File: config.mk
export PLATFORM = ihp-sg13g2
export DESIGN_NAME = spi_slave_ctrl_flat
export DESIGN_NICKNAME = d
export VERILOG_FILES = /design/src/rtl/spi_slave_ctrl_if.sv /design/src/rtl/spi_slave_ctrl.sv /design/src/flat_wrapper.sv
export SDC_FILE = /design/constraint.sdc
export NUM_CORES = 1
export LEC_CHECK = 0
export ABC_AREA = 1
export CORE_MARGIN = 20
export CORE_UTILIZATION = 55
export CTS_CLUSTER_DIAMETER = 200
export CTS_CLUSTER_SIZE = 5
export DETAILED_ROUTE_END_ITERATION = 16
export DONT_BUFFER_PORTS = 1
export PLACE_DENSITY = 0.77
export SYNTH_ARGS = -nofsm -noshare
export SYNTH_HDL_FRONTEND = slang
export SYNTH_SLANG_ARGS = --single-unit
File: constraint.sdc
create_clock -name clk -period 1.05 [get_ports clk]
set_input_delay 0.105 -clock clk [delete_from_list [all_inputs] [get_ports clk]]
set_output_delay 0.105 -clock clk [all_outputs]
set_load 0.01 [all_outputs]
File: src/rtl/spi_slave_ctrl_if.sv
// Command/read-data bundle between the SPI pins, the slave controller and the data memory.
interface spi_slave_ctrl_if #(
  parameter int unsigned CMD_W  = 10,
  parameter int unsigned DATA_W = 8
);
  logic              SS_n;
  logic              MOSI;
  logic              MISO;
  logic [CMD_W-1:0]  rx_data;
  logic              rx_valid;
  logic [DATA_W-1:0] tx_data;
  logic              tx_valid;

  modport slave (
    input  SS_n, MOSI, tx_data, tx_valid,
    output MISO, rx_data, rx_valid
  );

  modport master (
    output SS_n, MOSI, tx_data, tx_valid,
    input  MISO, rx_data, rx_valid
  );
endinterface

File: src/rtl/spi_slave_ctrl.sv
// SPI slave front end: deserialises command words from MOSI and serialises read bytes onto MISO.
module spi_slave_ctrl #(
  parameter int unsigned CMD_W  = 10,
  parameter int unsigned DATA_W = 8
) (
  input  logic             clk,
  input  logic             rst,
  spi_slave_ctrl_if.slave  bus
);

  typedef enum logic [2:0] {StIdle, StChkCmd, StWrite, StReadAdd, StReadData} state_e;

  localparam int unsigned CntW = $clog2(CMD_W + DATA_W + 2);
  // Counter walks: receive (0..LastRx), wait, load, shift-out, then parks past LastTx.
  localparam logic [CntW-1:0] LastRx  = CntW'(CMD_W - 2);
  localparam logic [CntW-1:0] RxDone  = CntW'(CMD_W - 1);
  localparam logic [CntW-1:0] LoadCnt = CntW'(CMD_W);
  localparam logic [CntW-1:0] LastTx  = CntW'(CMD_W + DATA_W);

  state_e              state_q, state_d;
  logic [CntW-1:0]     cnt_q, cnt_d;
  logic [CMD_W-2:0]    rx_shift_q, rx_shift_d;
  logic [CMD_W-1:0]    rx_data_q, rx_data_d;
  logic                rx_valid_q, rx_valid_d;
  logic [DATA_W-1:0]   tx_shift_q, tx_shift_d;
  logic                miso_q, miso_d;
  logic                addr_rcvd_q, addr_rcvd_d;

  always_comb begin
    state_d     = state_q;
    cnt_d       = cnt_q;
    rx_shift_d  = rx_shift_q;
    rx_data_d   = rx_data_q;
    rx_valid_d  = 1'b0;
    tx_shift_d  = tx_shift_q;
    miso_d      = 1'b0;
    addr_rcvd_d = addr_rcvd_q;

    case (state_q)
      StIdle: begin
        cnt_d = '0;
        if (!bus.SS_n) state_d = StChkCmd;
      end
      StChkCmd: begin
        rx_shift_d = {(CMD_W-2)'(0), bus.MOSI};
        cnt_d      = '0;
        if (!bus.MOSI)        state_d = StWrite;
        else if (addr_rcvd_q) state_d = StReadData;
        else                  state_d = StReadAdd;
      end
      default: begin
        if (cnt_q < RxDone) begin
          rx_shift_d = {rx_shift_q[CMD_W-3:0], bus.MOSI};
          cnt_d      = cnt_q + CntW'(1);
          if (cnt_q == LastRx) begin
            rx_data_d  = {rx_shift_q, bus.MOSI};
            rx_valid_d = 1'b1;
            if (state_q == StReadAdd) addr_rcvd_d = 1'b1;
          end
        end else if (state_q == StReadData) begin
          if (cnt_q == RxDone) begin
            cnt_d = cnt_q + CntW'(1);
          end else if (cnt_q == LoadCnt) begin
            // Stall here until the memory presents a valid byte.
            if (bus.tx_valid) begin
              tx_shift_d = bus.tx_data;
              cnt_d      = cnt_q + CntW'(1);
            end
          end else if (cnt_q <= LastTx) begin
            miso_d     = tx_shift_q[DATA_W-1];
            tx_shift_d = {tx_shift_q[DATA_W-2:0], 1'b0};
            cnt_d      = cnt_q + CntW'(1);
            if (cnt_q == LastTx) addr_rcvd_d = 1'b0;
          end
        end
      end
    endcase

    // Deselect aborts the frame; addr_rcvd and rx_data are deliberately kept.
    if (state_q != StIdle && bus.SS_n) begin
      state_d     = StIdle;
      cnt_d       = '0;
      miso_d      = 1'b0;
      rx_valid_d  = 1'b0;
      rx_data_d   = rx_data_q;
      addr_rcvd_d = addr_rcvd_q;
    end
  end

  always_ff @(posedge clk) begin
    if (rst) begin
      state_q     <= StIdle;
      cnt_q       <= '0;
      rx_shift_q  <= '0;
      rx_data_q   <= '0;
      rx_valid_q  <= 1'b0;
      tx_shift_q  <= '0;
      miso_q      <= 1'b0;
      addr_rcvd_q <= 1'b0;
    end else begin
      state_q     <= state_d;
      cnt_q       <= cnt_d;
      rx_shift_q  <= rx_shift_d;
      rx_data_q   <= rx_data_d;
      rx_valid_q  <= rx_valid_d;
      tx_shift_q  <= tx_shift_d;
      miso_q      <= miso_d;
      addr_rcvd_q <= addr_rcvd_d;
    end
  end

  assign bus.MISO     = miso_q;
  assign bus.rx_data  = rx_data_q;
  assign bus.rx_valid = rx_valid_q;

endmodule

File: src/flat_wrapper.sv
// flat-port wrapper written by rule: the top's interface ports become plain ports
module spi_slave_ctrl_flat 
#(
  parameter int unsigned CMD_W  = 10,
  parameter int unsigned DATA_W = 8
)
  (clk, rst, bus_SS_n, bus_MOSI, bus_tx_data, bus_tx_valid, bus_MISO, bus_rx_data, bus_rx_valid);
  spi_slave_ctrl_if #(.CMD_W(CMD_W), .DATA_W(DATA_W)) bus_i ();
  input  logic clk;
  input  logic rst;
  input wire logic [$bits(bus_i.SS_n)-1:0] bus_SS_n;
  input wire logic [$bits(bus_i.MOSI)-1:0] bus_MOSI;
  input wire logic [$bits(bus_i.tx_data)-1:0] bus_tx_data;
  input wire logic [$bits(bus_i.tx_valid)-1:0] bus_tx_valid;
  output wire logic [$bits(bus_i.MISO)-1:0] bus_MISO;
  output wire logic [$bits(bus_i.rx_data)-1:0] bus_rx_data;
  output wire logic [$bits(bus_i.rx_valid)-1:0] bus_rx_valid;
  assign bus_i.SS_n = bus_SS_n;
  assign bus_i.MOSI = bus_MOSI;
  assign bus_i.tx_data = bus_tx_data;
  assign bus_i.tx_valid = bus_tx_valid;
  assign bus_MISO = bus_i.MISO;
  assign bus_rx_data = bus_i.rx_data;
  assign bus_rx_valid = bus_i.rx_valid;
  spi_slave_ctrl #(.CMD_W(CMD_W), .DATA_W(DATA_W)) u_core (.clk(clk), .rst(rst), .bus(bus_i));
endmodule
File: ihp-sg13g2_excerpts/config.mk
# From ihp-sg13g2/config.mk (excerpt)
# The design's config.mk overrides what is set with ?=.
export DONT_USE_CELLS += \
sg13g2_lgcp_1 \
sg13g2_sighold \
sg13g2_slgcp_1 \
sg13g2_dfrbp_2
export CORE_MARGIN ?= 17.5
export PLACE_DENSITY ?= 0.65
export MIN_ROUTING_LAYER    ?= Metal2
export MAX_ROUTING_LAYER    ?= Metal5
File: ihp-sg13g2_excerpts/tech.lef
# From ihp-sg13g2/lef/sg13g2_tech.lef (excerpt)
LAYER Metal1
  TYPE ROUTING ;
  DIRECTION HORIZONTAL ;
  PITCH 0.42 ;
  WIDTH 0.16 ;
END Metal1
LAYER Metal2
  TYPE ROUTING ;
  DIRECTION VERTICAL ;
  PITCH 0.48 ;
  WIDTH 0.20 ;
END Metal2
LAYER Metal3
  TYPE ROUTING ;
  DIRECTION HORIZONTAL ;
  PITCH 0.42 ;
  WIDTH 0.20 ;
END Metal3
LAYER Metal4
  TYPE ROUTING ;
  DIRECTION VERTICAL ;
  PITCH 0.48 ;
  WIDTH 0.20 ;
END Metal4
LAYER Metal5
  TYPE ROUTING ;
  DIRECTION HORIZONTAL ;
  PITCH 0.42 ;
  WIDTH 0.20 ;
END Metal5
# From ihp-sg13g2/lef/sg13g2_stdcell.lef (excerpt)
SITE CoreSite
  CLASS CORE ;
  SIZE 0.48 BY 3.78 ;
END CoreSite
File: ihp-sg13g2_excerpts/setRC.tcl
# From ihp-sg13g2/setRC.tcl (excerpt)
# Resistance in kohm and capacitance in pF, per um of wire. Final timing uses extracted values instead.
set_layer_rc -layer Metal2 -resistance 2.53519E-03 -capacitance 1.69121E-04
set_layer_rc -layer Metal3 -resistance 1.54329E-03 -capacitance 1.82832E-04
set_layer_rc -layer Metal4 -resistance 6.31424E-04 -capacitance 1.66454E-04
set_layer_rc -layer Metal5 -resistance 6.84051E-04 -capacitance 8.57431E-05
set_wire_rc -signal -resistance 2.07259E-03 -capacitance 1.73072E-04
set_wire_rc -clock -resistance 2.48603E-03 -capacitance 1.44812E-04
File: ihp-sg13g2_excerpts/cells.lib
/* Excerpt of the cell library that the flow read, with its values unchanged. It holds, for a
   selection of cell families, the type with the most instances after synthesis. Some cells of the
   worst setup path after layout are included. Delay tables are given for some arcs of that path.
   Other cells, attributes and tables are omitted. */
/* ihp-sg13g2/lib/sg13g2_stdcell_typ_1p20V_25C.lib */
library (sg13g2_stdcell_typ_1p20V_25C) {
  delay_model : table_lookup;
  capacitive_load_unit (1,pf);
  leakage_power_unit : "1pW";
  time_unit : "1ns";
  voltage_unit : "1V";
  nom_temperature : 25;
  nom_voltage : 1.2;
  operating_conditions (sg13g2_stdcell_typ_1p20V_25C) {
    process : 1;
    temperature : 25;
    voltage : 1.2;
  }
  lu_table_template (TIMING_DELAY_7x7ds1) {
    variable_1 : input_net_transition;
    variable_2 : total_output_net_capacitance;
  }
  cell (sg13g2_a21oi_1) {
    area : 9.072;
    cell_leakage_power : 114.477;
    pin (Y) {
      direction : "output";
      function : "!((A1*A2)+B1)";
      max_capacitance : 0.3;
    }
    pin (A1) {
      direction : "input";
      capacitance : 0.00301392;
    }
    pin (A2) {
      direction : "input";
      capacitance : 0.00304949;
    }
    pin (B1) {
      direction : "input";
      capacitance : 0.00287829;
    }
  }
  cell (sg13g2_buf_2) {
    area : 9.072;
    pin (X) {
      direction : "output";
      function : "A";
      max_capacitance : 0.6;
      timing () {
        related_pin : "A";
        timing_sense : positive_unate;
        timing_type : combinational;
        cell_rise (TIMING_DELAY_7x7ds1) {
          index_1 ("0.0186, 0.0966, 0.174, 0.3294, 0.6408, 1.263, 2.5074");
          index_2 ("0.001, 0.0468, 0.078, 0.1296, 0.216, 0.36, 0.6");
          values ( \
            "0.0560683, 0.126202, 0.169967, 0.241918, 0.362315, 0.562233, 0.895548", \
            "0.0935084, 0.164723, 0.20844, 0.280341, 0.400506, 0.601202, 0.934418", \
            "0.117733, 0.190429, 0.234213, 0.306203, 0.42641, 0.626761, 0.960431", \
            "0.152792, 0.229717, 0.272788, 0.344359, 0.46425, 0.664215, 0.997503", \
            "0.200937, 0.287749, 0.330368, 0.401223, 0.520785, 0.719891, 1.05289", \
            "0.26609, 0.368462, 0.411913, 0.48229, 0.601108, 0.800279, 1.13212", \
            "0.354724, 0.48041, 0.528316, 0.600564, 0.719995, 0.917843, 1.24889" \
          );
        }
      }
    }
    pin (A) {
      direction : "input";
      capacitance : 0.00261926;
    }
  }
  cell (sg13g2_dfrbpq_1) {
    area : 48.9888;
    cell_leakage_power : 510.516;
    pin (Q) {
      direction : "output";
      function : "IQ";
      max_capacitance : 0.3;
    }
    pin (CLK) {
      direction : "input";
      capacitance : 0.00276968;
    }
    pin (D) {
      direction : "input";
      capacitance : 0.00141962;
    }
    pin (RESET_B) {
      direction : "input";
      capacitance : 0.00508666;
    }
    ff (IQ,IQN) {
      clear : "RESET_B'";
      clocked_on : "CLK";
      next_state : "D";
    }
  }
  cell (sg13g2_inv_1) {
    area : 5.4432;
    cell_leakage_power : 63.0032;
    pin (Y) {
      direction : "output";
      function : "!(A)";
      max_capacitance : 0.3;
    }
    pin (A) {
      direction : "input";
      capacitance : 0.00286745;
    }
  }
  cell (sg13g2_inv_4) {
    area : 10.8864;
    pin (Y) {
      direction : "output";
      function : "!(A)";
      max_capacitance : 1.2;
      timing () {
        related_pin : "A";
        timing_sense : negative_unate;
        timing_type : combinational;
        cell_fall (TIMING_DELAY_7x7ds1) {
          index_1 ("0.0186, 0.0966, 0.174, 0.3294, 0.6408, 1.263, 2.5074");
          index_2 ("0.001, 0.0936, 0.156, 0.2592, 0.432, 0.72, 1.2");
          values ( \
            "0.0162646, 0.0721143, 0.106943, 0.164463, 0.260761, 0.421334, 0.688736", \
            "0.0319803, 0.117677, 0.155566, 0.214491, 0.310953, 0.471342, 0.73874", \
            "0.0399339, 0.151627, 0.196367, 0.260684, 0.359729, 0.520436, 0.787565", \
            "0.0498548, 0.202455, 0.260076, 0.338028, 0.4494, 0.616963, 0.884761", \
            "0.0632911, 0.277363, 0.355427, 0.458509, 0.59727, 0.791468, 1.07765", \
            "0.0809626, 0.381209, 0.492814, 0.63427, 0.822692, 1.06998, 1.41155", \
            "0.10351, 0.516585, 0.67809, 0.883321, 1.14304, 1.48649, 1.93155" \
          );
        }
      }
    }
    pin (A) {
      direction : "input";
      capacitance : 0.0112211;
    }
  }
  cell (sg13g2_nand2_1) {
    area : 7.2576;
    cell_leakage_power : 81.2456;
    pin (Y) {
      direction : "output";
      function : "!(A*B)";
      max_capacitance : 0.3;
    }
    pin (A) {
      direction : "input";
      capacitance : 0.00288593;
    }
    pin (B) {
      direction : "input";
      capacitance : 0.00297812;
    }
  }
  cell (sg13g2_nor2_1) {
    area : 7.2576;
    cell_leakage_power : 82.9235;
    pin (Y) {
      direction : "output";
      function : "!(A+B)";
      max_capacitance : 0.3;
    }
    pin (A) {
      direction : "input";
      capacitance : 0.00304068;
    }
    pin (B) {
      direction : "input";
      capacitance : 0.00291906;
    }
  }
  cell (sg13g2_nor2_2) {
    area : 10.8864;
    pin (Y) {
      direction : "output";
      function : "!(A+B)";
      max_capacitance : 0.3;
      timing () {
        related_pin : "A";
        timing_sense : negative_unate;
        timing_type : combinational;
        cell_rise (TIMING_DELAY_7x7ds1) {
          index_1 ("0.0186, 0.0966, 0.174, 0.3294, 0.6408, 1.263, 2.5074");
          index_2 ("0.001, 0.0234, 0.039, 0.0648, 0.108, 0.18, 0.3");
          values ( \
            "0.0393946, 0.106203, 0.15156, 0.226241, 0.351065, 0.55913, 0.905332", \
            "0.0627281, 0.136898, 0.183051, 0.258155, 0.383367, 0.591488, 0.938075", \
            "0.0745904, 0.16073, 0.209575, 0.286174, 0.411712, 0.620061, 0.966714", \
            "0.0886413, 0.198483, 0.254663, 0.338018, 0.468399, 0.678387, 1.02547", \
            "0.103554, 0.253653, 0.325128, 0.424193, 0.570256, 0.792368, 1.14477", \
            "0.12346, 0.326083, 0.422011, 0.551189, 0.728166, 0.984079, 1.36435", \
            "0.151259, 0.4223, 0.551574, 0.725507, 0.961217, 1.27751, 1.72753" \
          );
        }
      }
    }
    pin (A) {
      direction : "input";
      capacitance : 0.00580332;
    }
    pin (B) {
      direction : "input";
      capacitance : 0.00560432;
    }
  }
}
# Yosys cells after proc, flatten, opt, wreduce, memory -nomap -nowiden
# Index checks and enable logic that the tools add are counted.
totals:
  out_inout_bits: 12
  register_bits: 38
  elab_cells: 77
  input_bits: 13
classes:
  muxes: 24
  bitwise_logic: 7
  reduce_logical: 21
  order_cmp: 2
  n_eq_ne: 14
  n_addsub: 1
ops:
  columns: ["op", "n"]
  rows:
  - ["two-way mux 5 bit", 6]
  - ["two-way mux 8 bit", 3]
  - ["case mux 9 bit (2 select lines)", 1]
  - ["equality test 5 x 4 -> 1 bit, second input constant", 3]
  - ["nonzero test 2 bit", 6]
  - ["two-way mux 1 bit", 9]
  - ["two-way mux 3 bit", 3]
  - ["two-way mux 9 bit", 1]
  - ["AND reduction 9 bit", 1]
  - ["OR reduction 9 bit", 1]
  - ["inequality test 2 bit, second input constant", 4]
  - ["inverter 1 bit", 7]
  - ["case mux 3 bit (2 select lines)", 1]
  - ["AND reduction 6 bit", 1]
  - ["adder 5 x 1 -> 5 bit, second input constant", 1]
  - ["equality test 5 bit, second input constant", 1]
  - ["<= comparator 5 bit, second input constant", 1]
  - ["< comparator 5 x 4 -> 1 bit, second input constant", 1]
  - ["OR reduction 5 bit", 1]
  - ["inequality test 2 x 1 -> 1 bit, second input constant", 2]
  - ["inequality test 4 x 2 -> 1 bit, second input constant", 1]
  - ["AND reduction 2 bit", 2]
  - ["AND reduction 4 bit", 1]
  - ["nonzero test 4 bit", 1]
  - ["other kinds (9)", 10]

# Logic depth before layout (Yosys ltp)
depth:
  depth_word: 7
  mapped_depth: 9
  ltp_nobuf: 8

# Worst setup path after synthesis
# OpenSTA, ideal clock, no wires.
synth_path:
  path_type: "flip-flop to flip-flop"
  from: "register u_core.cnt_q[2]"
  to: "register u_core.rx_shift_q[0]"
  slack_ps: 5
  setup_time_ps: 125
  t_arrival_ps: 919
  n_path_buf: 0
  required_time_ps: 925
  synth_period_minus_slack_ps: 1045
  path_stages_with_launch: 9
  cell_sequence: "dfrbpq_1 nor2_2 nor2_1 nor2_1 nand2_2 nor2_2 nor2_2 nor2_1 nor3_2"
synth_via:
  elab_chain_cells: 3
synth_lines:
  columns: ["item", "line_no", "source"]
  rows:
  - ["from (decl)", "spi_slave_ctrl.sv:21", "logic [CntW-1:0] cnt_q, cnt_d;"]
  - ["from (signal assigned)", "spi_slave_ctrl.sv:102", "cnt_q <= cnt_d;"]
  - ["< comparator 5 x 4 -> 1 bit", "spi_slave_ctrl.sv:52", "if (cnt_q < RxDone) begin"]
  - ["nonzero test 2 bit (no source line)", null, null]
  - ["AND reduction 2 bit (no source line)", null, null]
  - ["to (signal assigned)", "spi_slave_ctrl.sv:103", "rx_shift_q <= rx_shift_d;"]
  - ["to (decl)", "spi_slave_ctrl.sv:22", "logic [CMD_W-2:0] rx_shift_q, rx_shift_d;"]
# Every way passes these cells.
# A chain may end at the register's enable or synchronous reset.

# Worst setup path after layout
layout_path:
  from: "register u_core.cnt_q[3]"
  to: "register u_core.rx_shift_q[7]"
# Same word-level chain as after synthesis.

# Cells and area after synthesis, for the excerpt's cell types
synth_cell_usage:
  columns: ["cell_type", "n", "area_um2"]
  rows:
  - ["nand2_1", 54, 391.9]
  - ["nor2_1", 39, 283.0]
  - ["dfrbpq_1", 38, 1861.6]
  - ["a21oi_1", 31, 281.2]
  - ["inv_1", 27, 147.0]
  - ["nor2_2", 4, 43.5]
  - ["inv_4", 1, 10.9]
  - ["types not in the excerpt (14)", 55, 533.4]
  - ["total", 249, 3552.6]

# Slew, load and delay along the final worst setup path
# Extracted parasitics: loads include the wires, and delays are computed at the effective capacitance, not at the whole load.
layout_launch:
  path_type: "flip-flop to flip-flop"
  launch_clk_at_ns: 0.2236
layout_path_arcs:
  columns: ["cell_type", "arc", "edges", "input_wire_delay_ns", "in_slew_ns", "load_pF", "cell_delay_ns", "t_out_ns"]
  rows:
  - ["dfrbpq_2", "CLK -> Q", "rise -> rise", 0.0000, 0.0409, 0.0234, 0.2129, 0.4365]
  - ["inv_4", "A -> Y", "rise -> fall", 0.0006, 0.0592, 0.0197, 0.0387, 0.4758]
  - ["nor2_2", "A -> Y", "fall -> rise", 0.0002, 0.0270, 0.0222, 0.1057, 0.5817]
  - ["nand3_1", "A -> Y", "rise -> fall", 0.0001, 0.1092, 0.0110, 0.1394, 0.7212]
  - ["nand2_2", "A -> Y", "fall -> rise", 0.0001, 0.1209, 0.0137, 0.0689, 0.7902]
  - ["nor2_2", "B -> Y", "rise -> fall", 0.0002, 0.0540, 0.0163, 0.0537, 0.8442]
  - ["nor2_2", "B -> Y", "fall -> rise", 0.0001, 0.0479, 0.0127, 0.0769, 0.9212]
  - ["buf_2", "A -> X", "rise -> rise", 0.0000, 0.0715, 0.0215, 0.1131, 1.0343]
  - ["nand2_2", "A -> Y", "rise -> fall", 0.0002, 0.0548, 0.0070, 0.0519, 1.0864]
  - ["a21oi_2", "A1 -> Y", "fall -> rise", 0.0000, 0.0385, 0.0069, 0.0667, 1.1531]
layout_path_end:
  t_arrival_ns: 1.1532
  required_time_ns: 1.1438
  slack_ns: -0.0094

==> impl_table.tex <==
\begin{tabular}{lr}
\hline
Metric & Value \\
\hline
\multicolumn{2}{l}{\textbf{Outcome}} \\
\quad Outcome & complete, but fails checks \\
\quad Violated checks & negative setup slack \\
\multicolumn{2}{l}{\textbf{Critical path}} \\
\quad Internal reg-to-reg setup slack & -0.009 ns \\
\quad CP max FO & 5 \\
\quad Classification of the worst setup path & reg2reg \\
\quad Critical path arrival & 1.15 ns \\
\quad Kind of capture point of the worst setup path & flop \\
\quad Crit path launch type & flop \\
\quad Critical path data required time & 1.14 ns \\
\multicolumn{2}{l}{\textbf{Logic synthesis}} \\
\quad Number of synthesis warnings & 1 \\
\quad Avg Synthesized Cell Area & 14.3 µm² \\
\quad Synthesized flop and latch total & 38 \\
\quad Number of distinct library cells after synthesis & 21 \\
\quad Synth top area cells & dfrbpq\_1, nand2\_1, nor2\_1 \\
\quad Gate count of the mapped netlist & 249 \\
\quad Netlist area before placement & 3550 µm² \\
\quad Library cell with the largest summed area after synthesis & dfrbpq\_1 \\
\quad Yosys top cell area share & 52.4\% \\
\quad Sequential-to-total area share from yosys stat & 52.4\% \\
\multicolumn{2}{l}{\textbf{STA}} \\
\quad Peak Freq & 944 MHz \\
\quad Max-fanout violation count & 0 \\
\quad Number of hold violations in the final report & 0 \\
\quad Share of the clock period used by the worst path & 101\% \\
\quad Unrepaired setup endpoints after global routing & true \\
\quad Worst clock skew & 0.00673 ns \\
\quad Worst Slack Setup Final & -0.00938 ns \\
\quad Final setup violation count & 3 \\
\quad Min cycle time layout & 1.06 ns \\
\quad Slew at the pin with the worst max-slew slack & 0.227 ns \\
\quad Final Slew Violations & 0 \\
\quad Accumulated negative setup slack & -0.0118 ns \\
\quad Headroom to the max-slew limit & 91.0\% \\
\multicolumn{2}{l}{\textbf{Die}} \\
\quad Tap Cells & 0 \\
\quad Area of the core region & 6060 µm² \\
\quad Starting Density & 58.6\% \\
\quad Die area & 14500 µm² \\
\quad Count of standard-cell rows & 20 \\
\quad Die width & 120 µm \\
\quad Die Y & 120 µm \\
\quad Number of top-level pins & 25 \\
\multicolumn{2}{l}{\textbf{CTS}} \\
\quad Number of clock sinks seen by CTS & 38 \\
\quad Clock tree from TritonCTS & built \\
\quad Latest clock arrival within the worst-skew pair & 0.23 ns \\
\quad Buffer depth of the longest clock path & 2 \\
\quad Buffer type at the clock tree root & buf\_4 \\
\quad Total clock buffers created by CTS & 9 \\
\quad Count of H-tree levels built during CTS & 3 \\
\quad Clock transition at path regs & 0.04 ns \\
\multicolumn{2}{l}{\textbf{Power and ir drop}} \\
\quad Net load switching power & 446 µW \\
\quad Combinational share of power & 6.6\% \\
\quad Pint & 2.38 mW \\
\quad Peak ir drop on the vdd network & 6290 µV \\
\quad Power Total & 2.82 mW \\
\quad Pwr Density & 627 nW/µm² \\
\quad Clock power share & 22.8\% \\
\quad Leakage & 122 nW \\
\quad Part of the total power dissipated in sequential elements & 70.6\% \\
\quad Switching share of power & 15.8\% \\
\multicolumn{2}{l}{\textbf{GRT}} \\
\quad Largest net degree at the start of global routing & 11 \\
\quad GRT Resource Usage Total & 6.30\% \\
\quad Via count of the first global-routing pass & 1716 \\
\quad Global-route wire length before repair & 9920 µm \\
\quad Initial antenna violation count & 0 \\
\quad Residual overflow from global routing & 0 \\
\multicolumn{2}{l}{\textbf{Layout}} \\
\quad Fraction of layout instances using a drive strength above 1 & 23.7\% \\
\quad Number of nets in the final layout & 346 \\
\quad Multi-input gate area in the final layout & 1610 µm² \\
\quad Final standard cell area without fillers & 4500 µm² \\
\quad Number of diodes added for antenna fixing & 0 \\
\quad Fill cell count & 278 \\
\quad Synth-to-Final Area Change & 26.8\% \\
\quad Register area & 1870 µm² \\
\quad Post-route insts no fill & 333 \\
\multicolumn{2}{l}{\textbf{Drt}} \\
\quad Number of routed nets with antenna violations & 0 \\
\quad First-pass iteration count of the detailed router & 4 \\
\quad DR WL/cell & 19.1 µm \\
\quad DR iter-0 viols & 64 \\
\quad Wire length after detailed routing & 6360 µm \\
\quad Remaining DRCs & 0 \\
\quad Detailed-route vias per instance & 5.22 \\
\quad Via count of the routed design & 1737 \\
\multicolumn{2}{l}{\textbf{Placement}} \\
\quad Pre-CTS setup slack & -0.0269 ns \\
\quad Post-Place Cell Area & 3970 µm² \\
\quad Placed cell count & 307 \\
\quad GP Congestion & 0.463 \\
\quad HPWL reported at the end of detailed placement & 4540 µm \\
\quad Number of port buffers & 0 \\
\multicolumn{2}{l}{\textbf{Min path}} \\
\quad Tightest Hold Check Type & in2reg \\
\multicolumn{2}{l}{\textbf{Run}} \\
\quad Max-capacitance violation count & 0 \\
\hline
\end{tabular}
[cells in the final DEF, fill, tap and decap left out, drive strengths merged]
cell type	instances
o21ai	10
nand4	1
nor3	5
dlygate4sd3	2
nand2	55
nor2	43
dfrbpq	38
xor2	1
a21oi	31
tiehi	38
nand2b	2
nand3	12
nor2b	14
buf	50
a221oi	1
inv	30
[repair_timing]
item / 4_1_cts / 5_1_grt
setup buffers: 3 / 9
gates cloned: 0 / 0
resized for setup: 6 / 58
hold buffers: 1 / 1
hold endpoints to repair: 10 / 1
endpoints found under the setup margin: 26 / 33
pin swaps: 2 / 17
[synth_stat cells]
cell and number:
a221oi_1 1, buf_8 1, nand2b_1 2, nand2_1 54
xor2_1 1, nor2_2 4, nor3_1 3, nand4_1 1
tiehi 1, nor3_2 2, inv_4 1, a21oi_1 31
nand3_1 12, nor2b_2 1, dfrbpq_1 38, nor2_1 39
o21ai_1 10, buf_1 6, nor2b_1 13, inv_1 27
nand2_2 1
[through the flow]
stage,utilization [%],hold WS (ns)
after floorplan,-,0.222
after global placement,65.5,0.165
after detailed placement,65.5,0.167
after CTS,69.0,0.0139
after global routing,74.3,0.00283
final,74.3,0.0185
[power groups by stage]
stage | sequential (mW) | combinational (mW) | clock, mW
after global placement | 2.01 | 0.131 | 0
after CTS | 1.99 | 0.142 | 0.663
final | 1.99 | 0.187 | 0.643
after global routing | 1.99 | 0.204 | 0.729
after floorplan | 2.01 | 0.0980 | 0
after detailed placement | 2.01 | 0.135 | 0
[flip-flops by register name, indices dropped and copies added, names as in the netlist]
name,count
u_core.bus.rx_data,10
u_core.rx_shift_q,9
u_core.tx_shift_q,8
u_core.cnt_q,5
u_core.state_q,3
u_core.addr_rcvd_q,1
u_core.bus.MISO,1
u_core.bus.rx_valid,1
[logic make-up (layout without fill, tap and decap cells)]
kind of cell              Yosys count  in the layout  synth area share [%]
AOI/OAI and AO/OA                  42             42                  10.9
xor gates and xnor gates            1              1                 0.409
DFF                                38             38                  52.4
other                               1             38                 0.204
buffers and inverters              35             82                  6.33
and+or+nand+nor                   132            132                  29.8
[final cells by class]
type | count | area share, %
repair buffers | 43 | 9.75
tie cells | 38 | 6.12
clock buffers | 9 | 2.90
flip-flops and latches | 38 | 41.6
clock inverters | 2 | 0.242
inverters | 28 | 3.63
multi-input cells | 175 | 35.8
[layer usage]
layer   global-route usage, %  routed length [µm]
Metal5                      0                   0
Metal4                 0.0667                 168
Metal3                   8.79                2470
Metal2                   17.5                3720
[critical path, stage by stage, from the launching register on]
cell and delay [ns]:
dfrbpq_2 0.21, inv_4 0.04, nor2_2 0.11, nand3_1 0.14, nand2_2 0.07, nor2_2 0.05, nor2_2 0.08, buf_2 0.11
nand2_2 0.05, a21oi_2 0.07
[worst paths after layout]
kind / startpoint / end / cells past startpoint
min: bus_SS_n / u_core.cnt_q[4] / 3
min reg2reg: u_core.tx_shift_q[7] / u_core.bus.MISO / 2
max: u_core.cnt_q[3] / u_core.rx_shift_q[7] / 9
max reg2reg: u_core.cnt_q[3] / u_core.rx_shift_q[7] / 9
No activity file was read; power rests on OpenSTA's default activity.
